This run uses the ASAP7 PDK with modified .lib files. The gates' delay, capacitance and power values were changed, so the results differ from those of the original ASAP7. The other PDK files (.lef, .gds, wire RC) are unchanged.

--- src/rtl/mag_pkg.sv ---
// Shared constants and FSM state type for the magnetometer packet serializer.
package mag_pkg;
    localparam logic [7:0]  SYNC_BYTE_DEF = 8'hAA;
    localparam int unsigned MAG_PKT_BYTES = 10;
    localparam int unsigned MAG_PKT_W     = 8 * MAG_PKT_BYTES;

    typedef enum logic [1:0] {
        IDLE = 2'd0,
        SYNC = 2'd1,
        DATA = 2'd2,
        CHK  = 2'd3
    } mag_state_e;
endpackage

--- src/rtl/strobe_sync_edge.sv ---
// Two-flop synchronizer for an asynchronous strobe, followed by a rising-edge
// detector producing a single-cycle pulse in the CLK domain.
module strobe_sync_edge (
    input  logic CLK,
    input  logic RESET,
    input  logic ASYNC_IN,
    output logic PULSE_OUT
);
    // [0],[1] are the synchronizer pair; [2] is the previous synchronized level.
    logic [2:0] sync_q;

    always_ff @(posedge CLK or posedge RESET) begin
        if (RESET) begin
            sync_q <= '0;
        end else begin
            sync_q <= {sync_q[1:0], ASYNC_IN};
        end
    end

    assign PULSE_OUT = sync_q[1] & ~sync_q[2];
endmodule

--- src/rtl/mag_packet_serializer.sv ---
// Captures the 10 Hz magnetometer packet word and streams it over valid/ready as
// sync byte, payload bytes LSB-first, and an XOR checksum of the payload.
module mag_packet_serializer
    import mag_pkg::*;
#(
    parameter logic [7:0]  SYNC_BYTE      = SYNC_BYTE_DEF,
    parameter int unsigned NUM_DATA_BYTES = MAG_PKT_BYTES
) (
    input  logic                        CLK,
    input  logic                        RESET,
    input  logic                        CLK_10HZ,
    input  logic [8*NUM_DATA_BYTES-1:0] MAG_DATA,
    input  logic                        BYTE_READY,
    output logic [7:0]                  BYTE_OUT,
    output logic                        BYTE_VALID,
    output logic                        BUSY,
    output logic                        FRAME_DONE,
    output logic [7:0]                  OVERRUN_CNT
);
    localparam int unsigned PW    = 8 * NUM_DATA_BYTES;
    localparam int unsigned IDX_W = (NUM_DATA_BYTES > 1) ? $clog2(NUM_DATA_BYTES) : 1;
    localparam logic [IDX_W-1:0] IDX_LAST = IDX_W'(NUM_DATA_BYTES - 1);

    mag_state_e       state_q, state_d;
    logic [IDX_W-1:0] idx_q, idx_d;
    logic [7:0]       chk_q, chk_d;
    logic [PW-1:0]    cap_q, cap_d;
    logic [7:0]       bout_q, bout_d;
    logic             bvalid_q, bvalid_d;
    logic             fdone_q, fdone_d;
    logic [7:0]       ovr_q, ovr_d;
    logic             tick;
    logic             xfer;
    logic             start;
    logic             drop;

    function automatic logic [7:0] pick(input logic [PW-1:0] w, input logic [IDX_W-1:0] i);
        pick = '0;
        for (int unsigned k = 0; k < NUM_DATA_BYTES; k++) begin
            if (i == IDX_W'(k)) pick = w[8*k +: 8];
        end
    endfunction

    strobe_sync_edge u_sync (
        .CLK       (CLK),
        .RESET     (RESET),
        .ASYNC_IN  (CLK_10HZ),
        .PULSE_OUT (tick)
    );

    assign xfer = bvalid_q & BYTE_READY;

    always_comb begin
        state_d  = state_q;
        idx_d    = idx_q;
        chk_d    = chk_q;
        cap_d    = cap_q;
        bout_d   = bout_q;
        bvalid_d = bvalid_q;
        fdone_d  = 1'b0;
        ovr_d    = ovr_q;
        start    = 1'b0;
        drop     = 1'b0;

        unique case (state_q)
            IDLE: start = tick;
            SYNC: begin
                drop = tick;
                if (xfer) begin
                    bout_d  = cap_q[7:0];
                    state_d = DATA;
                end
            end
            DATA: begin
                drop = tick;
                if (xfer) begin
                    chk_d = chk_q ^ bout_q;
                    if (idx_q == IDX_LAST) begin
                        bout_d  = chk_q ^ bout_q;
                        state_d = CHK;
                    end else begin
                        idx_d  = idx_q + IDX_W'(1);
                        bout_d = pick(cap_q, idx_q + IDX_W'(1));
                    end
                end
            end
            CHK: begin
                if (xfer) begin
                    fdone_d  = 1'b1;
                    bvalid_d = 1'b0;
                    bout_d   = '0;
                    state_d  = IDLE;
                    // A tick landing on the checksum transfer chains straight into the next frame.
                    start    = tick;
                end else begin
                    drop = tick;
                end
            end
            default: state_d = IDLE;
        endcase

        if (start) begin
            cap_d    = MAG_DATA;
            chk_d    = '0;
            idx_d    = '0;
            bout_d   = SYNC_BYTE;
            bvalid_d = 1'b1;
            state_d  = SYNC;
        end

        if (drop && (ovr_q != 8'hFF)) ovr_d = ovr_q + 8'd1;
    end

    always_ff @(posedge CLK or posedge RESET) begin
        if (RESET) begin
            state_q  <= IDLE;
            idx_q    <= '0;
            chk_q    <= '0;
            cap_q    <= '0;
            bout_q   <= '0;
            bvalid_q <= 1'b0;
            fdone_q  <= 1'b0;
            ovr_q    <= '0;
        end else begin
            state_q  <= state_d;
            idx_q    <= idx_d;
            chk_q    <= chk_d;
            cap_q    <= cap_d;
            bout_q   <= bout_d;
            bvalid_q <= bvalid_d;
            fdone_q  <= fdone_d;
            ovr_q    <= ovr_d;
        end
    end

    assign BYTE_OUT    = bout_q;
    assign BYTE_VALID  = bvalid_q;
    assign BUSY        = (state_q != IDLE);
    assign FRAME_DONE  = fdone_q;
    assign OVERRUN_CNT = ovr_q;
endmodule

--- config.mk ---
export PLATFORM = asap7
export DESIGN_NAME = mag_packet_serializer
export DESIGN_NICKNAME = d
export VERILOG_FILES = /design/src/rtl/mag_pkg.sv /design/src/rtl/strobe_sync_edge.sv /design/src/rtl/mag_packet_serializer.sv
export SDC_FILE = /design/constraint.sdc
export NUM_CORES = 1
export LEC_CHECK = 0
export BUFFER_PORTS_ARGS = -buffer_cell BUFx2_ASAP7_75t_R
export CORE_MARGIN = 1.5
export CORE_UTILIZATION = 39
export CORNER = WC
export DETAILED_ROUTE_END_ITERATION = 16
export PLACE_DENSITY_LB_ADDON = 0.3
export SYNTH_ARGS = -nofsm -noshare
export SYNTH_HDL_FRONTEND = slang
export SYNTH_SLANG_ARGS = --single-unit
export WC_NLDM_LIB_FILES = /design/modified/asap7sc7p5t_AO_RVT_SS_nldm_211120.lib /design/modified/asap7sc7p5t_INVBUF_RVT_SS_nldm_220122.lib /design/modified/asap7sc7p5t_OA_RVT_SS_nldm_211120.lib /design/modified/asap7sc7p5t_SIMPLE_RVT_SS_nldm_211120.lib /design/modified/asap7sc7p5t_SEQ_RVT_SS_nldm_220123.lib
--- constraint.sdc ---
# times in ps, capacitances in fF
create_clock -name CLK -period 570 [get_ports CLK]
set_input_delay 57 -clock CLK [delete_from_list [all_inputs] [get_ports CLK]]
set_output_delay 57 -clock CLK [all_outputs]
set_load 0.5 [all_outputs]
--- asap7_excerpts/config.mk ---
# Excerpt of asap7/config.mk
# A value set with ?= is a default, which the design's own settings replace.
export DONT_USE_CELLS          = *x1p*_ASAP7* *xp*_ASAP7*
export DONT_USE_CELLS          += SDF* ICG*
export MIN_ROUTING_LAYER       ?= M2
export MIN_CLK_ROUTING_LAYER   ?= M4
export MAX_ROUTING_LAYER       ?= M7
--- asap7_excerpts/tech.lef ---
# Excerpt of asap7/lef/asap7_tech_1x_201209.lef
LAYER M1
  TYPE ROUTING ;
  DIRECTION VERTICAL ;
  PITCH 0.036 ;
  WIDTH 0.018 ;
END M1
LAYER M2
  TYPE ROUTING ;
  DIRECTION HORIZONTAL ;
  WIDTH 0.018 ;
  PITCH 0.045 0.036 ;
END M2
LAYER M3
  TYPE ROUTING ;
  DIRECTION VERTICAL ;
  PITCH 0.036 ;
  WIDTH 0.018 ;
END M3
LAYER M4
  TYPE ROUTING ;
  DIRECTION HORIZONTAL ;
  PITCH 0.048 ;
  WIDTH 0.024 ;
END M4
LAYER M5
  TYPE ROUTING ;
  DIRECTION VERTICAL ;
  PITCH 0.048 ;
  WIDTH 0.024 ;
END M5
LAYER M6
  TYPE ROUTING ;
  DIRECTION HORIZONTAL ;
  PITCH 0.064 ;
  WIDTH 0.032 ;
END M6
LAYER M7
  TYPE ROUTING ;
  DIRECTION VERTICAL ;
  PITCH 0.064 ;
  WIDTH 0.032 ;
  TYPE ROUTING ;
  DIRECTION VERTICAL ;
END M7
# Excerpt of asap7/lef/asap7sc7p5t_28_R_1x_220121a.lef
SITE asap7sc7p5t
  CLASS CORE ;
  SIZE 0.054 BY 0.270 ;
END asap7sc7p5t
--- asap7_excerpts/setRC.tcl ---
# Excerpt of asap7/setRC.tcl
# kohm/um and fF/um, for estimates until the routed wires are extracted.
set_layer_rc -layer M2 -resistance 4.62311E-02 -capacitance 1.84542E-01
set_layer_rc -layer M3 -resistance 3.63251E-02 -capacitance 1.53955E-01
set_layer_rc -layer M4 -resistance 2.03083E-02 -capacitance 1.89434E-01
set_layer_rc -layer M5 -resistance 1.93005E-02 -capacitance 1.71593E-01
set_layer_rc -layer M6 -resistance 1.18619E-02 -capacitance 1.76146E-01
set_layer_rc -layer M7 -resistance 1.25311E-02 -capacitance 1.47030E-01
set_wire_rc -signal -resistance 3.23151E-02 -capacitance 1.73323E-01
set_wire_rc -clock -resistance 5.13971E-02 -capacitance 1.44549E-01
--- asap7_excerpts/modified/cells.lib ---
/* Modified .lib (not the original ASAP7 values) */
/* Excerpt of the modified library that the flow read. Cells: for some kinds of gate, the type with
   the most instances after synthesis (run 1). It also covers part of the worst setup path after
   synthesis (run 1). Some of that path's arcs have their delay table, with only the index points
   near the path's slews and loads. Of an arc's conditions, only those that set its delay on the
   path are kept. Further tables are examples, with their first few index points only. All files
   have the units and conditions of the first. Other cells, attributes and tables are omitted. */
/* /design/modified/asap7sc7p5t_AO_RVT_SS_nldm_211120.lib (modified) */
library (asap7sc7p5t_AO_RVT_SS_nldm_211120) {
  delay_model : table_lookup;
  capacitive_load_unit (1,ff);
  leakage_power_unit : "1pW";
  time_unit : "1ps";
  voltage_unit : "1V";
  input_threshold_pct_fall : 50;
  input_threshold_pct_rise : 50;
  nom_voltage : 0.63;
  output_threshold_pct_fall : 50;
  output_threshold_pct_rise : 50;
  slew_lower_threshold_pct_fall : 10;
  slew_lower_threshold_pct_rise : 10;
  slew_upper_threshold_pct_fall : 90;
  slew_upper_threshold_pct_rise : 90;
  lu_table_template (delay_template_7x7_x1) {
    variable_1 : input_net_transition;
    variable_2 : total_output_net_capacitance;
  }
  cell (AO21x1_ASAP7_75t_R) {
    area : 0.08748;
    leakage_power () {
      value : 1244.54;
    }
    pin (Y) {
      direction : output;
      function : "(A1 * A2) + (B)";
      timing () {
        related_pin : "A1";
        timing_sense : positive_unate;
        timing_type : combinational;
        cell_rise (delay_template_7x7_x1) {
          index_1 ("5, 10, 20");
          index_2 ("0.72, 1.44, 2.88");
          values ( \
            "21.3414, 25.8828, 34.2496", \
            "22.4336, 26.9776, 35.3432", \
            "24.5458, 29.0602, 37.4286" \
          );
        }
      }
    }
    pin (A1) {
      direction : input;
      capacitance : 0.612262;
    }
    pin (A2) {
      direction : input;
      capacitance : 0.62862;
    }
    pin (B) {
      direction : input;
      capacitance : 0.629678;
    }
  }
}
/* /design/modified/asap7sc7p5t_INVBUF_RVT_SS_nldm_220122.lib (modified) */
library (asap7sc7p5t_INVBUF_RVT_SS_nldm_211120) {
  lu_table_template (delay_template_7x7_x1) {
    variable_1 : input_net_transition;
    variable_2 : total_output_net_capacitance;
  }
  cell (BUFx2_ASAP7_75t_R) {
    area : 0.0729;
    leakage_power () {
      value : 1848.18;
    }
    pin (Y) {
      direction : output;
      function : "A";
      timing () {
        related_pin : "A";
        timing_sense : positive_unate;
        timing_type : combinational;
        cell_fall (delay_template_7x7_x1) {
          index_1 ("20, 40");
          index_2 ("5.76, 11.52");
          values ( \
            "35.9507, 47.4073", \
            "41.4863, 52.8241" \
          );
        }
      }
    }
    pin (A) {
      direction : input;
      capacitance : 0.62806;
    }
  }
  cell (INVx1_ASAP7_75t_R) {
    area : 0.04374;
    leakage_power () {
      value : 396.008;
    }
    pin (Y) {
      direction : output;
      function : "!A";
      timing () {
        related_pin : "A";
        timing_sense : negative_unate;
        timing_type : combinational;
        cell_rise (delay_template_7x7_x1) {
          index_1 ("5, 10, 20");
          index_2 ("0.72, 1.44, 2.88");
          values ( \
            "8.64435, 12.7223, 20.7745", \
            "10.1838, 14.2898, 22.3513", \
            "13.2327, 17.4251, 25.5046" \
          );
        }
      }
    }
    pin (A) {
      direction : input;
      capacitance : 0.64243;
    }
  }
}
/* /design/modified/asap7sc7p5t_OA_RVT_SS_nldm_211120.lib (modified) */
library (asap7sc7p5t_OA_RVT_SS_nldm_211120) {
  lu_table_template (delay_template_7x7_x1) {
    variable_1 : input_net_transition;
    variable_2 : total_output_net_capacitance;
  }
  power_lut_template (power_template_7x7_x1) {
    variable_1 : input_transition_time;
    variable_2 : total_output_net_capacitance;
  }
  cell (OA21x2_ASAP7_75t_R) {
    area : 0.10206;
    leakage_power () {
      value : 2196.2;
    }
    pin (Y) {
      direction : output;
      function : "(A1 * B) + (A2 * B)";
      timing () {
        related_pin : "A1";
        timing_sense : positive_unate;
        timing_type : combinational;
        cell_rise (delay_template_7x7_x1) {
          index_1 ("20, 40");
          index_2 ("1.44, 2.88, 5.76");
          values ( \
            "40.4578, 47.1077, 58.7665", \
            "47.9804, 54.6069, 66.1765" \
          );
        }
      }
      internal_power () {
        related_pin : "B";
        when : "(!A1 * A2)";
        rise_power (power_template_7x7_x1) {
          index_1 ("5, 10, 20");
          index_2 ("1.44, 2.88, 5.76");
          values ( \
            "0.148666, 0.155197, 0.161282", \
            "0.146586, 0.152887, 0.159076", \
            "0.143073, 0.148779, 0.154959" \
          );
        }
      }
    }
    pin (A1) {
      direction : input;
      capacitance : 0.543785;
    }
    pin (A2) {
      direction : input;
      capacitance : 0.575499;
    }
    pin (B) {
      direction : input;
      capacitance : 0.563504;
    }
  }
  cell (OA222x2_ASAP7_75t_R) {
    area : 0.17496;
    pin (Y) {
      direction : output;
      function : "(A1 * B1 * C1) + (A1 * B1 * C2) + (A1 * B2 * C1) + (A1 * B2 * C2) + (A2 * B1 * C1) + (A2 * B1 * C2) + (A2 * B2 * C1) + (A2 * B2 * C2)";
      timing () {
        related_pin : "B1";
        timing_sense : positive_unate;
        timing_type : combinational;
        when : "(!A1 * A2 * !B2 * !C1 * C2)";
        cell_fall (delay_template_7x7_x1) {
          index_1 ("20, 40");
          index_2 ("1.44, 2.88");
          values ( \
            "57.4937, 64.5999", \
            "64.7946, 71.8951" \
          );
        }
      }
    }
    pin (A1) {
      direction : input;
      capacitance : 0.58056;
    }
    pin (A2) {
      direction : input;
      capacitance : 0.533826;
    }
    pin (B1) {
      direction : input;
      capacitance : 0.533144;
    }
    pin (B2) {
      direction : input;
      capacitance : 0.487224;
    }
    pin (C1) {
      direction : input;
      capacitance : 0.536812;
    }
    pin (C2) {
      direction : input;
      capacitance : 0.504929;
    }
  }
}
/* /design/modified/asap7sc7p5t_SIMPLE_RVT_SS_nldm_211120.lib (modified) */
library (asap7sc7p5t_SIMPLE_RVT_SS_nldm_211120) {
  lu_table_template (delay_template_7x7_x1) {
    variable_1 : input_net_transition;
    variable_2 : total_output_net_capacitance;
  }
  power_lut_template (power_template_7x7_x1) {
    variable_1 : input_transition_time;
    variable_2 : total_output_net_capacitance;
  }
  cell (AND3x1_ASAP7_75t_R) {
    area : 0.08748;
    leakage_power () {
      value : 1507.8;
    }
    pin (Y) {
      direction : output;
      function : "(A * B * C)";
      timing () {
        related_pin : "A";
        timing_sense : positive_unate;
        timing_type : combinational;
        cell_rise (delay_template_7x7_x1) {
          index_1 ("5, 10");
          index_2 ("0.72, 1.44");
          values ( \
            "26.8613, 31.7477", \
            "27.8752, 32.7329" \
          );
        }
      }
    }
    pin (A) {
      direction : input;
      capacitance : 0.532208;
    }
    pin (B) {
      direction : input;
      capacitance : 0.495799;
    }
    pin (C) {
      direction : input;
      capacitance : 0.495033;
    }
  }
  cell (NAND2x1_ASAP7_75t_R) {
    area : 0.08748;
    leakage_power () {
      value : 907.711;
    }
    pin (Y) {
      direction : output;
      function : "(!A) + (!B)";
      timing () {
        related_pin : "B";
        timing_sense : negative_unate;
        timing_type : combinational;
        cell_rise (delay_template_7x7_x1) {
          index_1 ("20, 40, 80");
          index_2 ("0.72, 1.44, 2.88");
          values ( \
            "19.3028, 24.5517, 35.0536", \
            "25.4161, 32.3265, 43.1448", \
            "33.8504, 43.2434, 57.8881" \
          );
        }
      }
      internal_power () {
        related_pin : "B";
        rise_power (power_template_7x7_x1) {
          index_1 ("5, 10, 20");
          index_2 ("0.72, 1.44, 2.88");
          values ( \
            "0.151737, 0.156483, 0.159936", \
            "0.145505, 0.151448, 0.155564", \
            "0.140666, 0.143872, 0.149872" \
          );
        }
      }
    }
    pin (A) {
      direction : input;
      capacitance : 1.02664;
    }
    pin (B) {
      direction : input;
      capacitance : 1.02613;
    }
  }
  cell (NOR2x1_ASAP7_75t_R) {
    area : 0.08748;
    leakage_power () {
      value : 1095.55;
    }
    pin (Y) {
      direction : output;
      function : "(!A * !B)";
      timing () {
        related_pin : "A";
        timing_sense : negative_unate;
        timing_type : combinational;
        cell_rise (delay_template_7x7_x1) {
          index_1 ("5, 10, 20");
          index_2 ("0.72, 1.44, 2.88");
          values ( \
            "11.9924, 15.9915, 23.9024", \
            "13.396, 17.4248, 25.3682", \
            "15.8259, 19.8847, 27.8765" \
          );
        }
      }
    }
    pin (A) {
      direction : input;
      capacitance : 1.18466;
    }
    pin (B) {
      direction : input;
      capacitance : 1.20412;
    }
  }
  cell (OR3x1_ASAP7_75t_R) {
    area : 0.08748;
    leakage_power () {
      value : 1141.65;
    }
    pin (Y) {
      direction : output;
      function : "(A) + (B) + (C)";
    }
    pin (A) {
      direction : input;
      capacitance : 0.587622;
    }
    pin (B) {
      direction : input;
      capacitance : 0.546666;
    }
    pin (C) {
      direction : input;
      capacitance : 0.547224;
    }
  }
  cell (OR4x1_ASAP7_75t_R) {
    area : 0.10206;
    pin (Y) {
      direction : output;
      function : "(A) + (B) + (C) + (D)";
      timing () {
        related_pin : "C";
        timing_sense : positive_unate;
        timing_type : combinational;
        cell_fall (delay_template_7x7_x1) {
          index_1 ("10, 20, 40");
          index_2 ("0.72, 1.44");
          values ( \
            "60.8099, 67.5661", \
            "62.8096, 69.5581", \
            "66.5088, 73.252" \
          );
        }
      }
    }
    pin (A) {
      direction : input;
      capacitance : 0.592767;
    }
    pin (B) {
      direction : input;
      capacitance : 0.545572;
    }
    pin (C) {
      direction : input;
      capacitance : 0.541263;
    }
    pin (D) {
      direction : input;
      capacitance : 0.561692;
    }
  }
  cell (TIEHIx1_ASAP7_75t_R) {
    area : 0.04374;
    leakage_power () {
      value : 1.10595;
    }
    pin (H) {
      direction : output;
      function : "1";
    }
  }
  cell (XNOR2x2_ASAP7_75t_R) {
    area : 0.16038;
    leakage_power () {
      value : 2787.97;
    }
    pin (Y) {
      direction : output;
      function : "(A * B) + (!A * !B)";
      timing () {
        related_pin : "A";
        timing_sense : positive_unate;
        timing_type : combinational;
        when : "B";
        cell_rise (delay_template_7x7_x1) {
          index_1 ("5, 10");
          index_2 ("1.44, 2.88, 5.76");
          values ( \
            "20.6246, 24.4308, 31.0074", \
            "21.4805, 25.2881, 31.8653" \
          );
        }
      }
    }
    pin (A) {
      direction : input;
      capacitance : 1.27209;
    }
    pin (B) {
      direction : input;
      capacitance : 1.2109;
    }
  }
}
/* /design/modified/asap7sc7p5t_SEQ_RVT_SS_nldm_220123.lib (modified) */
library (asap7sc7p5t_SEQ_RVT_SS_nldm_220123) {
  lu_table_template (delay_template_7x7) {
    variable_1 : input_net_transition;
    variable_2 : total_output_net_capacitance;
  }
  power_lut_template (passive_power_template_7x1) {
    variable_1 : input_transition_time;
  }
  cell (DFFASRHQNx1_ASAP7_75t_R) {
    area : 0.37908;
    leakage_power () {
      value : 4004.39;
    }
    pin (QN) {
      direction : output;
      function : "IQN";
      timing () {
        related_pin : "CLK";
        timing_sense : non_unate;
        timing_type : rising_edge;
        cell_fall (delay_template_7x7) {
          index_1 ("5, 10");
          index_2 ("1.44, 2.88, 5.76");
          values ( \
            "60.0979, 69.609, 83.3775", \
            "61.3396, 70.8525, 84.6116" \
          );
        }
      }
    }
    pin (CLK) {
      direction : input;
      capacitance : 0.420963;
      internal_power () {
        when : "(!D * !RESETN * !SETN * !QN)";
        rise_power (passive_power_template_7x1) {
          index_1 ("5, 10");
          values ( \
            "0.188919, 0.187519" \
          );
        }
      }
    }
    pin (D) {
      direction : input;
      capacitance : 0.511977;
    }
    pin (RESETN) {
      direction : input;
      capacitance : 0.682904;
    }
    pin (SETN) {
      direction : input;
      capacitance : 0.995618;
    }
    ff (IQN,IQNN) {
      clear : "!SETN";
      clocked_on : "CLK";
      next_state : "!D";
      preset : "!RESETN";
    }
  }
}
Results with the modified .lib:
# After elaboration in Yosys (flattened, before gate mapping)
# Cells that the tools add are included.
word_totals:
  ff_bits: 115
  latch_bits: 0
  ramBits: 0
  romBits: 0
  inputBits: 84
  out_inout_bits: 19
  wordCells: 86
  n_memories: 0
classes:
  n_addsub: 2
  n_mul: 0
  div: 0
  n_lt_le_gt_ge: 0
  n_eq_ne: 19
  shifts: 0
  mux: 38
  bitwise_logic: 4
  reduce_logical: 14
ops:
  columns: ["op", "count"]
  rows:
  - ["$mux 8", 18]
  - ["$pmux 8 s3", 1]
  - ["$eq 4x3->1 const B", 4]
  - ["$mux 4", 4]
  - ["$eq 4x4->1 const B", 3]
  - ["$ne 3x3->1 const B", 4]
  - ["$mux 2", 5]
  - ["$add 8x1->8 const B", 1]
  - ["$eq 4x2->1 const B", 2]
  - ["$ne 8x8->1 const B", 1]
  - ["$reduce_bool 2->1", 4]
  - ["$xor 8x8->8", 1]
  - ["$mux 1", 7]
  - ["$pmux 2 s3", 1]
  - ["$reduce_and 5->1", 1]
  - ["$add 4x1->4 const B", 1]
  - ["$eq 2x2->1 const B", 2]
  - ["$eq 4x1->1 const B", 1]
  - ["$logic_not 4->1", 1]
  - ["$pmux 1 s2", 2]
  - ["$reduce_and 2->1", 2]
  - ["$reduce_and 4->1", 1]
  - ["$reduce_bool 4->1", 1]
  - ["$reduce_and 3->1", 1]
  - ["7 further kinds", 8]

# Longest topological paths before layout
# Gate-level depths: netlist (run 1).
logic_depth:
  depth_word: 16
  mapped_depth: 8
  mapped_depth_nobuf: 8

# Hierarchy
# Synthesis (run 1) repeated with hierarchy kept, for this count alone.
hier_totals:
  cells_unflattened: 578
  area_unflattened_um2: 87.859
modules_own_cells:
  columns: ["module", "instances", "cells_each", "area_per_inst_um2", "seq_area_each_um2"]
  rows:
  - ["mag_packet_serializer", 1, 570, 86.357, 42.457]
  - ["strobe_sync_edge", 1, 8, 1.502, 1.137]

# Worst setup path after synthesis (run 1)
# Ideal clock, no wire load.
synth_timing:
  kind: "register to register"
  startpoint: "reg idx_q[2]"
  endpoint: "reg bout_q[7], in the netlist BYTE_OUT[7]"
  setup_time_ps: 23.1
  arrival_time_ps: 386.8
  t_required_ps: 546.9
  slack_ps: 160.1
  path_stages_with_launch: 8
  n_path_buf: 2
  period_less_slack_ps: 409.9
  cell_sequence: "DFFASRHQNx1 BUFx2 OR4x1 BUFx2 OA222x2 OA211x2 NAND2x1 OA21x2"
synth_between:
  elab_chain_cells: 16
  word_cells_on_any_way: 26
  cone_classes: "1 x add/sub; 10 x eq/ne; 14 x mux; 1 x reduce/logical"
synth_rtl:
  columns: ["element", "line_no", "source"]
  rows:
  - ["start, declared", "mag_packet_serializer.sv:25", "logic [IDX_W-1:0] idx_q, idx_d;"]
  - ["start signal, assigned", "mag_packet_serializer.sv:126", "idx_q <= idx_d;"]
  - ["$add 4x1->4", "mag_packet_serializer.sv:83", "bout_d = pick(cap_q, idx_q + IDX_W'(1));"]
  - ["$logic_not 4->1", "mag_packet_serializer.sv:40", "if (i == IDX_W'(k)) pick = w[8*k +: 8];"]
  - ["$mux 8 (10 in series)", "mag_packet_serializer.sv:40", null]
  - ["$mux 8 *", "mag_packet_serializer.sv:78", "if (idx_q == IDX_LAST) begin"]
  - ["$mux 8 *", "mag_packet_serializer.sv:76", "if (xfer) begin"]
  - ["$pmux 8 s3 *", "mag_packet_serializer.sv:65", "unique case (state_q)"]
  - ["$mux 8 *", "mag_packet_serializer.sv:102", "if (start) begin"]
  - ["end signal, assigned", "mag_packet_serializer.sv:129", "bout_q <= bout_d;"]
  - ["end, declared", "mag_packet_serializer.sv:28", "logic [7:0] bout_q, bout_d;"]
# Every way passes the cells marked *; elsewhere a longest branch is shown, timed or not. The select of a mux whose other input is x is not followed.
# A chain may end at the register's enable or synchronous reset.

# Worst setup path after layout (run 1)
layout_timing:
  startpoint: "reg idx_q[0]"
  endpoint: "reg bout_q[6], in the netlist BYTE_OUT[6]"
# Same word-level chain as after synthesis.

# The excerpt's cells in the synthesized netlist (run 1)
synth_cell_usage:
  columns: ["lib_cell", "count", "total_area_um2"]
  rows:
  - ["DFFASRHQNx1", 115, 43.594]
  - ["OA21x2", 92, 9.390]
  - ["NAND2x1", 90, 7.873]
  - ["INVx1", 54, 2.362]
  - ["BUFx2", 40, 2.916]
  - ["AO21x1", 33, 2.887]
  - ["OR3x1", 25, 2.187]
  - ["AND3x1", 15, 1.312]
  - ["XNOR2x2", 13, 2.085]
  - ["NOR2x1", 7, 0.612]
  - ["OR4x1", 5, 0.510]
  - ["OA222x2", 4, 0.700]
  - ["TIEHIx1", 1, 0.044]
  - ["types not in the excerpt (16)", 92, 11.329]
  - ["total", 586, 87.801]

# Slew, load and delay along the worst setup path after synthesis (run 1)
# Ideal clock, no wire load.
synth_path_start:
  kind: "register to register"
  launch_clock_arrival_ps: 0.0
synth_path_arcs:
  columns: ["lib_cell", "pins", "edges", "input_slew_ps", "output_load_fF", "arc_delay_ps"]
  rows:
  - ["DFFASRHQNx1", "CLK->QN", "rise->fall", 0.0, 1.65, 60.3]
  - ["BUFx2", "A->Y", "fall->fall", 31.6, 6.17, 40.0]
  - ["OR4x1", "C->Y", "fall->fall", 29.7, 0.63, 63.7]
  - ["BUFx2", "A->Y", "fall->fall", 22.9, 8.06, 41.3]
  - ["OA222x2", "B1->Y", "fall->fall", 36.8, 0.39, 58.5]
  - ["OA211x2", "C->Y", "fall->fall", 18.3, 1.03, 66.6]
  - ["NAND2x1", "B->Y", "fall->rise", 25.7, 0.54, 19.6]
  - ["OA21x2", "A1->Y", "rise->rise", 21.7, 0.51, 36.8]
synth_capture:
  arrival_time_ps: 386.8
  t_required_ps: 546.9
  slack_ps: 160.1

Results with the modified .lib:
==> results of run 1 <==
-- final cells by class --
type	instances	area, sq um
Timing Repair Buffer	195	14.4
Tie cell	115	5.03
Clock inverter	11	0.714
Tap cell	110	3.21
Inverter	56	2.55
Fill cell	1152	110
Sequential cell	115	43.6
Multi-Input combinational cell	374	38.8
Clock buffer	21	3.70
-- state kept, by name, indices dropped and copies added, names as in the netlist --
signal         cells
OVERRUN_CNT        8
FRAME_DONE         1
u_sync.sync_q      3
state_q            2
BYTE_VALID         1
idx_q              4
chk_q              8
cap_q             80
BYTE_OUT           8
-- critical path, stage by stage, from the launching register on --
cell	delay [ps]
DFFASRHQNx1	102
INVx1	86
OR4x1	60
BUFx2	44
OAI22x1	28
OR3x1	60
AO221x1	43
AO222x2	54
-- routing by layer --
metal	vias up	routed length (um)
M7	-	0
M4	73	159
M2	3595	817
M5	0	83
M1	2450	-
M3	333	907
M6	0	0
-- final timing paths --
path                                  start          endpoint  slack (ps)  depth (start not counted)
max                                idx_q[0]       BYTE_OUT[6]          80                          7
min                                   RESET         cap_q[59]          -1                          2
max reg2reg                        idx_q[0]       BYTE_OUT[6]          80                          7
min reg2reg                u_sync.sync_q[0]  u_sync.sync_q[1]          46                          1
max in group asynchronous             RESET         cap_q[45]         403                          3
min in group CLK               MAG_DATA[22]         cap_q[22]          16                          3
-- Yosys cell counts, drive strengths merged --
| cell | instances |
|---|---|
| OR4 | 5 |
| AO222 | 4 |
| AO221 | 4 |
| AND4 | 1 |
| OR5 | 2 |
| OA222 | 4 |
| AOI21 | 14 |
| AND2 | 12 |
| OAI21 | 22 |
| AO21 | 33 |
| BUF | 40 |
| OA21 | 92 |
| AO32 | 1 |
| DFFASRHQN | 115 |
| OA211 | 2 |
| AO22 | 6 |
| OAI22 | 18 |
| AND3 | 15 |
| XNOR2 | 14 |
| TIEHI | 1 |
| NAND2 | 91 |
| OR2 | 2 |
| NOR2 | 7 |
| OR3 | 25 |
| INV | 56 |
-- power by group through the flow --
stage,logic (mW),clock network [mW],registers [mW]
floorplan,0.455,0,0.374
global placement,0.495,0,0.402
detailed placement,0.498,0,0.401
CTS,0.507,0.193,0.400
global route,0.532,0.200,0.407
finish,0.508,0.190,0.400
-- logic make-up (layout without fill, tap and decap cells) --
| group | Yosys count | count (layout) |
|---|---|---|
| buffers and inverters | 96 | 283 |
| XOR/XNOR | 14 | 14 |
| flip-flops | 115 | 115 |
| AND/OR/NAND/NOR | 160 | 160 |
| other | 1 | 115 |
| AO/OA/AOI/OAI | 200 | 200 |
-- layout by cell type, fill, tap and decap left out, drive strengths merged, types with 18 or more instances in the layout --
cell type  synthesis  layout
INV               56      67
NAND2             91      91
AO21              33      33
OAI22             18      18
DFFASRHQN        115     115
OA21              92      92
OAI21             22      22
BUF               40     216
OR3               25      25
TIEHI              1     115
-- what timing repair did --
item,CTS,global route
hold endpoints to repair,82,0
endpoints found under the setup margin,0,0
hold buffers,84,0
==> results.md, run 1 <==
* Yosys reg bits at between 100 and 150
* Via count of the first global-routing pass at between 5000 and 6000
* Floorplan die height at 18.0 um
* M4 usage at approximately 2.5%
* Library cells used by synthesis at 29
* Power density over the cells at 9800 nW/um^2
* Starting density of the core at 39.5%
* Class of the most critical hold timing path: input port to asynchronous set/reset pin
* Combinational cell fraction of total power at a little under half
* GR Layer Usage M2 at 18.3%
* M3 global-route usage at 13.4%
* Lkg Pwr at 967 nW
* Post-CTS Resized at 0
* Ports placed on the boundary at 103
* Final Hold Viols at 2
* FP Rows at 55
* Clock tree sinks at 115
* Net Sw Frac at 36.4%
* Number of buffer cells added on primary ports at 102
* Yosys top cell area share at 49.7%
* Adder-Cell Fraction of Synth Area at 0%
* Post-Syn Instances at 586
* Worst Path Max Fanout at 13
* Worst-skew pair later-pin latency at 103 ps
* Library cell with the largest summed area after synthesis: DFFASRHQNx1
* Combined global-route utilization of all metal layers at 7.46%
* Count of H-tree levels built during CTS at 4
* Critical Path RT at 661 ps
* Via count at 6451
* Sequential share of power at 36.5%
* Sequential element share of the synthesized area at 49.7%
* Critical Path Source Type: flip-flop
* Area of the mapped netlist at 87.8 sq um
* Relative contribution of the clock network to total power at 17.3%
* Clock tree from TritonCTS: built
* Final cell area excluding filler cells at 112 sq um
* DRC violations left at 0
* Layout-stage area growth over the synthesis result at 27.5%
* Detailed Routing Iterations Pass 1 at 4
* Total setup buffers inserted after CTS at 0
* First-pass GRT wire length at about 3000 um
* Width of the die at 18.0 um
* Maximum clock frequency at 2040 MHz
* GPL Wtd Cong at 0.563
* Post-detailed-route wirelength per cell at between 1.5 and 2 um
* GRT busiest layer: M2
* HPWL Detailed at ~1400 um
* Setup skew after layout at 7.77 ps
* Average cell area after synthesis at 0.150 sq um
* Total of warnings raised by yosys at 1
* Ratio of routed vias to standard cells at approximately 6.5
* Main combinational cell family by area after synthesis: compound AO/OA/AOI/OAI gates
* Internal power of the cells at 697 uW
* Clk pin slew, worst setup/hold paths at 16 ps
* Gr ovfl total at 0
* Routed Wire Length at between 1500 and 2000 um
* Arrival time of data at the critical path endpoint at 581 ps
* Share of cells above drive strength 1 at 40.7%
* Accumulated negative setup slack at 0 ps
* Synthesized-area fraction occupied by ao, oa, aoi and oai cells at 25.3%
* Period utilisation layout at 86.0%
* NetSw at 399 uW
* Failing checks: negative hold slack
* Max-slew violation count at 0
* Maximum count of clock buffers along a single path at 2
* Slew Limit Headroom at 23.1%
* Total Nets Final at around 960
* Simple-gate portion of the synthesized area at between 10% and 20%
* Diodes inserted at 0
* Final std cells w/o fill at approximately 1000
* Number of buffers added by the clock tree synthesis step at 17
* Xor/xnor share of the synthesized area at 2.57%
* Reported max-cap violation count at 0
* Worst-case setup margin in the final layout at roughly 80 ps
* Worst slack at placement at between 80 and 90 ps
* Placeable Area at 222 sq um
* Detail Route Antenna Nets at 0
* Root buf cell: BUFx4
* Result of the run: complete, but fails checks
* Placed cell areas at 101 sq um
* Class of the most critical setup path: flip-flop to flip-flop
* Worst hold slack at -1.42 ps
* Maximum VDD drop at approximately 3.2 mV
* Actual slew at the worst max-slew pin at 246 ps
* Total Power Consumption at 1.10 mW
* Kind of capture point of the worst setup path: flip-flop
* Area of the die at 324 sq um
* Violation count after the first detailed-routing iteration at 205
* Inst Count DP at 881
* Final setup violation count at 0
* Pin count of the biggest net entering global routing at 106
* Most area-consuming cells after synthesis: DFFASRHQNx1 (50%), OA21x2 (11%), NAND2x1 (9.0%)
* Final critical path time including I/O delays and setup at 490 ps
* Utilization of the core after routing at 50.4%
* Setup repair after global routing missed its margin: false
Note: power is estimated with default switching activity, not from simulation.
==> run 2, diff against run 1 <==
--- a/config.mk
+++ b/config.mk
@@ -11,6 +11,7 @@
 export CORNER = WC
 export DETAILED_ROUTE_END_ITERATION = 16
 export PLACE_DENSITY_LB_ADDON = 0.3
+export REMOVE_ABC_BUFFERS = 1
 export SYNTH_ARGS = -nofsm -noshare
 export SYNTH_HDL_FRONTEND = slang
 export SYNTH_SLANG_ARGS = --single-unit
Results with the modified .lib:
==> results.md, run 2 (same netlist as run 1, synthesis figures left out) <==
* Result of the run: complete, but fails checks
* Failing checks: negative hold slack, max-slew violations
* Length of routed wiring on M2 at 748 um (-8.4%)
* Maximum VDD drop at 2.75 mV (-15%)
* Inst Count DP at 883 (+0.23%)
* Worst Path Max Fanout at 89 (+76)
* DRC violations left at 0 (unchanged)
* Max-slew violation count at 56 (+56)
* Lkg Pwr at 970 nW (+0.31%)
* Area of the die at 324 sq um (unchanged)
* Accumulated negative setup slack at 0 ps (unchanged)
* Sequential share of power at 35.6% (-0.9 points)
* Most flop-heavy register: cap_q
* Setup repair after global routing missed its margin: false
* Via count of the first global-routing pass at 5874 (-0.17%)
* Detailed Routing Iterations Pass 1 at 4 (unchanged)
* Pin count of the biggest net entering global routing at 90 (-15%)
* Ratio of routed vias to standard cells at 6.45 (-0.30%)
* GR Layer Usage M2 at 17.3% (-0.97 points)
* Worst R2R Path Depth at 7 (unchanged)
* Commonest cells after routing, fill and taps aside: BUFx2 (195), DFFASRHQNx1 (115), TIEHIx1 (115)
* Routed wl M3 at 902 um (-0.55%)
* Worst slack at placement at 123 ps (+32.9 ps)
* Maximum count of clock buffers along a single path at 2 (unchanged)
* GPL Wtd Cong at 0.547 (-3.0%)
* Gr ovfl total at 0 (unchanged)
* Power density over the cells at 9790 nW/um^2 (about the same)
* Final std cells w/o fill at 998 (+0.10%)
* Layout-stage area growth over the synthesis result at 27.7% (about the same)
* Critical Path RT at 644 ps (-17 ps)
* Routed Wire Length at 1910 um (-3.1%)
* Ports placed on the boundary at 103 (unchanged)
* Root buf cell: BUFx4
* M4 usage at 2.07% (-0.40 points)
* Placeable Area at 222 sq um (unchanged)
* Critical Path Source Type: flip-flop
* Kind of capture point of the worst setup path: flip-flop
* Footprint of the multi-input gates at 38.8 sq um (unchanged)
* Internal power of the cells at 701 uW (+0.48%)
* Clock tree from TritonCTS: built
* Starting density of the core at 39.5% (unchanged)
* Sequential cell area at 43.6 sq um (unchanged)
* Final critical path time including I/O delays and setup at 479 ps (-10.7 ps)
* Share of cells above drive strength 1 at 40.8% (+0.067 points)
* Detail Route Antenna Nets at 0 (unchanged)
* Number of buffer cells added on primary ports at 102 (unchanged)
* Largest register FFs at 80 (unchanged)
* Via count at 6438 (-0.20%)
* Class of the most critical setup path: flip-flop to flip-flop
* Combined global-route utilization of all metal layers at 7.25% (-0.21 points)
* Total Nets Final at 960 (+0.21%)
* Clock tree sinks at 115 (unchanged)
* Worst-case setup margin in the final layout at 90.7 ps (+10.7 ps)
* Launching point of the worst reg2reg path: BYTE_VALID
* Violation count after the first detailed-routing iteration at 178 (-13%)
* Diodes inserted at 0 (unchanged)
* Net Sw Frac at 36.1% (-0.29 points)
* Combinational cell fraction of total power at 47.0% (+0.8 points)
* Final Hold Viols at 1 (-1)
* Width of the die at 18.0 um (unchanged)
* Number of buffers added by the clock tree synthesis step at 17 (unchanged)
* Period utilisation layout at 84.1% (-1.9 points)
* Relative contribution of the clock network to total power at 17.4% (about the same)
* Slew Limit Headroom at -15.2% (-38 points)
* Fillcell total at 1170 (+1.6%)
* Most common library cell in the layout ignoring fill and taps: BUFx2
* Count of H-tree levels built during CTS at 4 (unchanged)
* HPWL Detailed at 1370 um (-5.2%)
* Maximum clock frequency at 2090 MHz (+2.2%)
* Post-detailed-route wirelength per cell at 1.91 um (-3.2%)
* Clk pin slew, worst setup/hold paths at 17 ps (about the same)
* Setup skew after layout at 6.98 ps (-0.791 ps)
* Final setup violation count at 0 (unchanged)
* Register-to-register path setup slack at 91 ps (+11 ps)
* Arrival time of data at the critical path endpoint at 553 ps (-28 ps)
* First-pass GRT wire length at 3000 um (-2.0%)
* FP Rows at 55 (unchanged)
* NetSw at 396 uW (-0.79%)
* Worst-skew pair later-pin latency at 102 ps (about the same)
* Total Power Consumption at 1.10 mW (about the same)
* Worst hold slack at -0.483 ps (+0.936 ps)
* Floorplan die height at 18.0 um (unchanged)
* Total setup buffers inserted after CTS at 0 (unchanged)
* M4 wirelength from detailed routing at 175 um (+10%)
* GRT busiest layer: M2
* Actual slew at the worst max-slew pin at 369 ps (+122 ps)
* Reported max-cap violation count at 0 (unchanged)
* M3 global-route usage at 13.6% (+0.26 points)
* Reg2Reg Capture Point: cap_q[41]
* Class of the most critical hold timing path: input port to asynchronous set/reset pin
run 2: what timing repair did:
item | in CTS | in global routing
hold endpoints to repair | 81 | 1
hold buffers | 83 | 1
resized for setup | 0 | 0
run 2: final cells by class:
cell class | count | area share [%]
clock buffers | 22 | 3.38
flip-flops and latches | 115 | 38.9
clock inverters | 9 | 0.546
inverters | 56 | 2.28
well taps | 110 | 2.86
repair buffers | 197 | 13.0
tie cells | 115 | 4.49
multi-input cells | 374 | 34.6
run 2: stage by stage:
step	utilization, %	cell area, sq um
5_1_grt	50.5	112
3_5_place_dp	45.7	102
3_3_place_gp	45.7	102
6_report	50.5	112
4_1_cts	50.4	112
2_1_floorplan	-	89.9
run 2: how the worst max path moves through the flow:
| stage | start | slack, ps | endpoint | cells past startpoint |
|---|---|---|---|---|
| after floorplan | BYTE_VALID | -651 | state_q[0] | 6 |
| after global placement | idx_q[0] | 128 | BYTE_OUT[2] | 5 |
| after detailed placement | idx_q[0] | 123 | BYTE_OUT[2] | 5 |
| after CTS | idx_q[0] | 116 | BYTE_OUT[2] | 5 |
| after global routing | idx_q[0] | 105 | BYTE_OUT[0] | 5 |
| final | BYTE_VALID | 91 | cap_q[41] | 7 |
run 2: metal layers:
layer / vias to the layer above / part of all wire, %
M3: 364 / 47
M1: 2452 / -
M4: 77 / 9.2
M2: 3545 / 39
M6: 0 / 0
M5: 0 / 4.2
M7: - / 0
run 2: power groups by stage:
| stage | sequential, mW | combinational, mW | clock (mW) |
|---|---|---|---|
| global placement | 0.394 | 0.502 | 0 |
| global route | 0.398 | 0.541 | 0.200 |
| detailed placement | 0.392 | 0.506 | 0 |
| finish | 0.391 | 0.516 | 0.191 |
| floorplan | 0.387 | 0.454 | 0 |
| CTS | 0.392 | 0.514 | 0.193 |
run 2: critical path, cell delays in order, from the launching register on:
cell	delay (ps)
DFFASRHQNx1	80
INVx3	17
AND2x4	29
NAND2x2	21
AO21x2	40
BUFx5	46
NAND2x1	63
OA21x2	51
==> run 3, diff against run 2 <==
==> constraint.sdc (replaced) <==
# times in ps, capacitances in fF
create_clock -name CLK -period 390 [get_ports CLK]
set_input_delay 39 -clock CLK [delete_from_list [all_inputs] [get_ports CLK]]
set_output_delay 39 -clock CLK [all_outputs]
set_load 0.5 [all_outputs]
Results with the modified .lib:
==> results.md, run 3 (same netlist as run 1, synthesis figures left out) <==
* First-pass GRT wire length at 3210 um (+7.0%)
* Final critical path time including I/O delays and setup at 385 ps (-94.4 ps)
* Final setup violation count at 0 (unchanged)
* Worst-case setup margin in the final layout at 5.12 ps (-85.6 ps)
* Max-slew violation count at 0 (-100%)
* Relative contribution of the clock network to total power at 17.0% (-0.4 points)
* Lkg Pwr at 1100 nW (+14%)
* Number of buffer cells added on primary ports at 102 (unchanged)
* Result of the run: finished, final reports clean
* Worst Path Max Fanout at 6 (-93%)
* Final Hold Viols at 0 (-1)
* Total Nets Final at 1065 (+11%)
* Routed Wire Length at 2060 um (+8.2%)
* Start point of the critical path: idx_q[0]
* Width of the die at 18.0 um (unchanged)
* Starting density of the core at 39.5% (unchanged)
* Layout-stage area growth over the synthesis result at 37.5%
* Detail Route Antenna Nets at 0 (unchanged)
* Detailed Routing Iterations Pass 1 at 4 (unchanged)
* Period utilisation layout at 98.7% (+15 points)
* Share of cells above drive strength 1 at 47.5% (+6.7 points)
* Kind of capture point of the worst setup path: flip-flop
* Combinational cell fraction of total power at 48.5% (+1.5 points)
* Combined global-route utilization of all metal layers at 7.73% (+0.48 points)
* Clock tree sinks at 115 (unchanged)
* Fillcell total at 1173 (+0.26%)
* Gr ovfl total at 0 (unchanged)
* Number of buffers added by the clock tree synthesis step at 17 (unchanged)
* Post-detailed-route wirelength per cell at 1.87 um (-2.2%)
* Most common library cell in the layout ignoring fill and taps: BUFx2
* Placeable Area at 222 sq um (unchanged)
* Most flop-heavy register: cap_q
* Sequential share of power at 34.5% (-1.1 points)
* Clock tree from TritonCTS: built
* Actual slew at the worst max-slew pin at 166 ps (-202 ps)
* Class of the most critical setup path: flip-flop to flip-flop
* Class of the most critical hold timing path: input port to asynchronous set/reset pin
* Worst hold slack at 1.71 ps (+2.19 ps)
* Violation count after the first detailed-routing iteration at 194 (+9.0%)
* Clk pin slew, worst setup/hold paths at 17 ps (about the same)
* DRC violations left at 0 (unchanged)
* Worst slack at placement at 8.31 ps (-114 ps)
* Maximum count of clock buffers along a single path at 2 (unchanged)
* Arrival time of data at the critical path endpoint at 461 ps (-92 ps)
* Maximum VDD drop at 4.12 mV (+50%)
* Critical Path RT at 466 ps (-178 ps)
* Floorplan die height at 18.0 um (unchanged)
* Pin count of the biggest net entering global routing at 76 (-16%)
* GPL Wtd Cong at 0.565 (+3.4%)
* Worst-skew pair later-pin latency at 104 ps (+3 ps)
* Slew Limit Headroom at 48.1% (+63 points)
* Count of H-tree levels built during CTS at 4 (unchanged)
* HPWL Detailed at 1450 um (+5.9%)
* Power density over the cells at 13600 nW/um^2 (+39%)
* Net Sw Frac at 36.1% (+0.056 points)
* Setup skew after layout at 8.93 ps (+1.95 ps)
* FP Rows at 55 (unchanged)
* Maximum clock frequency at 2600 MHz (+25%)
* Via count of the first global-routing pass at 6466 (+10%)
* Largest register FFs at 80 (unchanged)
* Reported max-cap violation count at 0 (unchanged)
* Launching point of the worst reg2reg path: idx_q[0]
* Area of the die at 324 sq um (unchanged)
* Critical Path Source Type: flip-flop
* Ports placed on the boundary at 103 (unchanged)
* Placed cell areas at 104 sq um (+2.4%)
* Root buf cell: BUFx4
* Commonest cells after routing, fill and taps aside: BUFx2 (289), DFFASRHQNx1 (115), TIEHIx1 (115)
* Total Power Consumption at 1.64 mW (+50%)
* Internal power of the cells at 1.05 mW (+50%)
* Utilization of the core after routing at 54.4% (+3.9 points)
* Diodes inserted at 0 (unchanged)
* Via count at 6874 (+6.8%)
* Final cell area excluding filler cells at 121 sq um (+7.7%)
* Ratio of routed vias to standard cells at 6.23 (-3.5%)
* NetSw at 594 uW (+50%)
-- run 3: cell count changes in the layout (fill, tap and decap cells not counted), sizes merged --
cell	change
INV	+1
BUF	+105
-- run 3: critical path: stages (launching register included) --
cell,delay (ps)
DFFASRHQNx1,77
INVx2,18
OR4x1,71
OA222x2,60
OA211x2,69
NAND2x1,22
OA21x2,40
-- run 3: worst paths after layout --
path	to	slack [ps]	cells after the start
setup / recovery	BYTE_OUT[7]	5	6
hold / removal	cap_q[73]	2	3
setup reg to reg	BYTE_OUT[7]	5	6
hold reg to reg	u_sync.sync_q[1]	41	1
max in group asynchronous	cap_q[37]	266	4
min in group CLK	cap_q[55]	5	3
-- run 3: layout make-up --
type | count | area, sq um | share of cell area (%)
Sequential cell | 115 | 43.6 | 36.1
Multi-Input combinational cell | 374 | 38.8 | 32.1
Timing Repair Buffer | 302 | 23.1 | 19.1
Tie cell | 115 | 5.03 | 4.17
Clock buffer | 22 | 3.76 | 3.12
Tap cell | 110 | 3.21 | 2.66
Inverter | 56 | 2.60 | 2.15
Clock inverter | 10 | 0.671 | 0.555
-- run 3: power groups by stage --
stage | clock, mW | combinational [mW] | sequential [mW]
3_3_place_gp | 0 | 0.762 | 0.569
4_1_cts | 0.283 | 0.791 | 0.567
6_report | 0.280 | 0.796 | 0.568
2_1_floorplan | 0 | 0.663 | 0.566
3_5_place_dp | 0 | 0.767 | 0.569
5_1_grt | 0.293 | 0.834 | 0.577
-- run 3: routing by layer --
| metal | vias to the layer above | share of wire [%] | global-route usage, % | wire length (um) |
|---|---|---|---|---|
| M7 | - | 0 | 0 | 0 |
| M6 | 0 | 0 | 0 | 0 |
| M5 | 0 | 3.7 | 2.43 | 76 |
| M4 | 70 | 7.7 | 2.23 | 158 |
| M3 | 343 | 49 | 15.1 | 1000 |
| M2 | 3798 | 40 | 18.1 | 825 |
| M1 | 2663 | - | - | - |
-- run 3: stage by stage --
| stage | setup TNS (ps) | cells |
|---|---|---|
| after global routing | -1.33 | 1104 |
| final | 0 | 1104 |
| after CTS | 0 | 1089 |
| after floorplan | -89389 | 660 |
| after global placement | 0 | 906 |
| after detailed placement | 0 | 906 |
-- run 3: what timing repair did --
action / in CTS / in global routing
hold buffers: 151 / 15
setup buffers: 0 / 0
resized for setup: 0 / 11
endpoints found under the hold margin: 130 / 15
setup endpoints to repair: 0 / 11
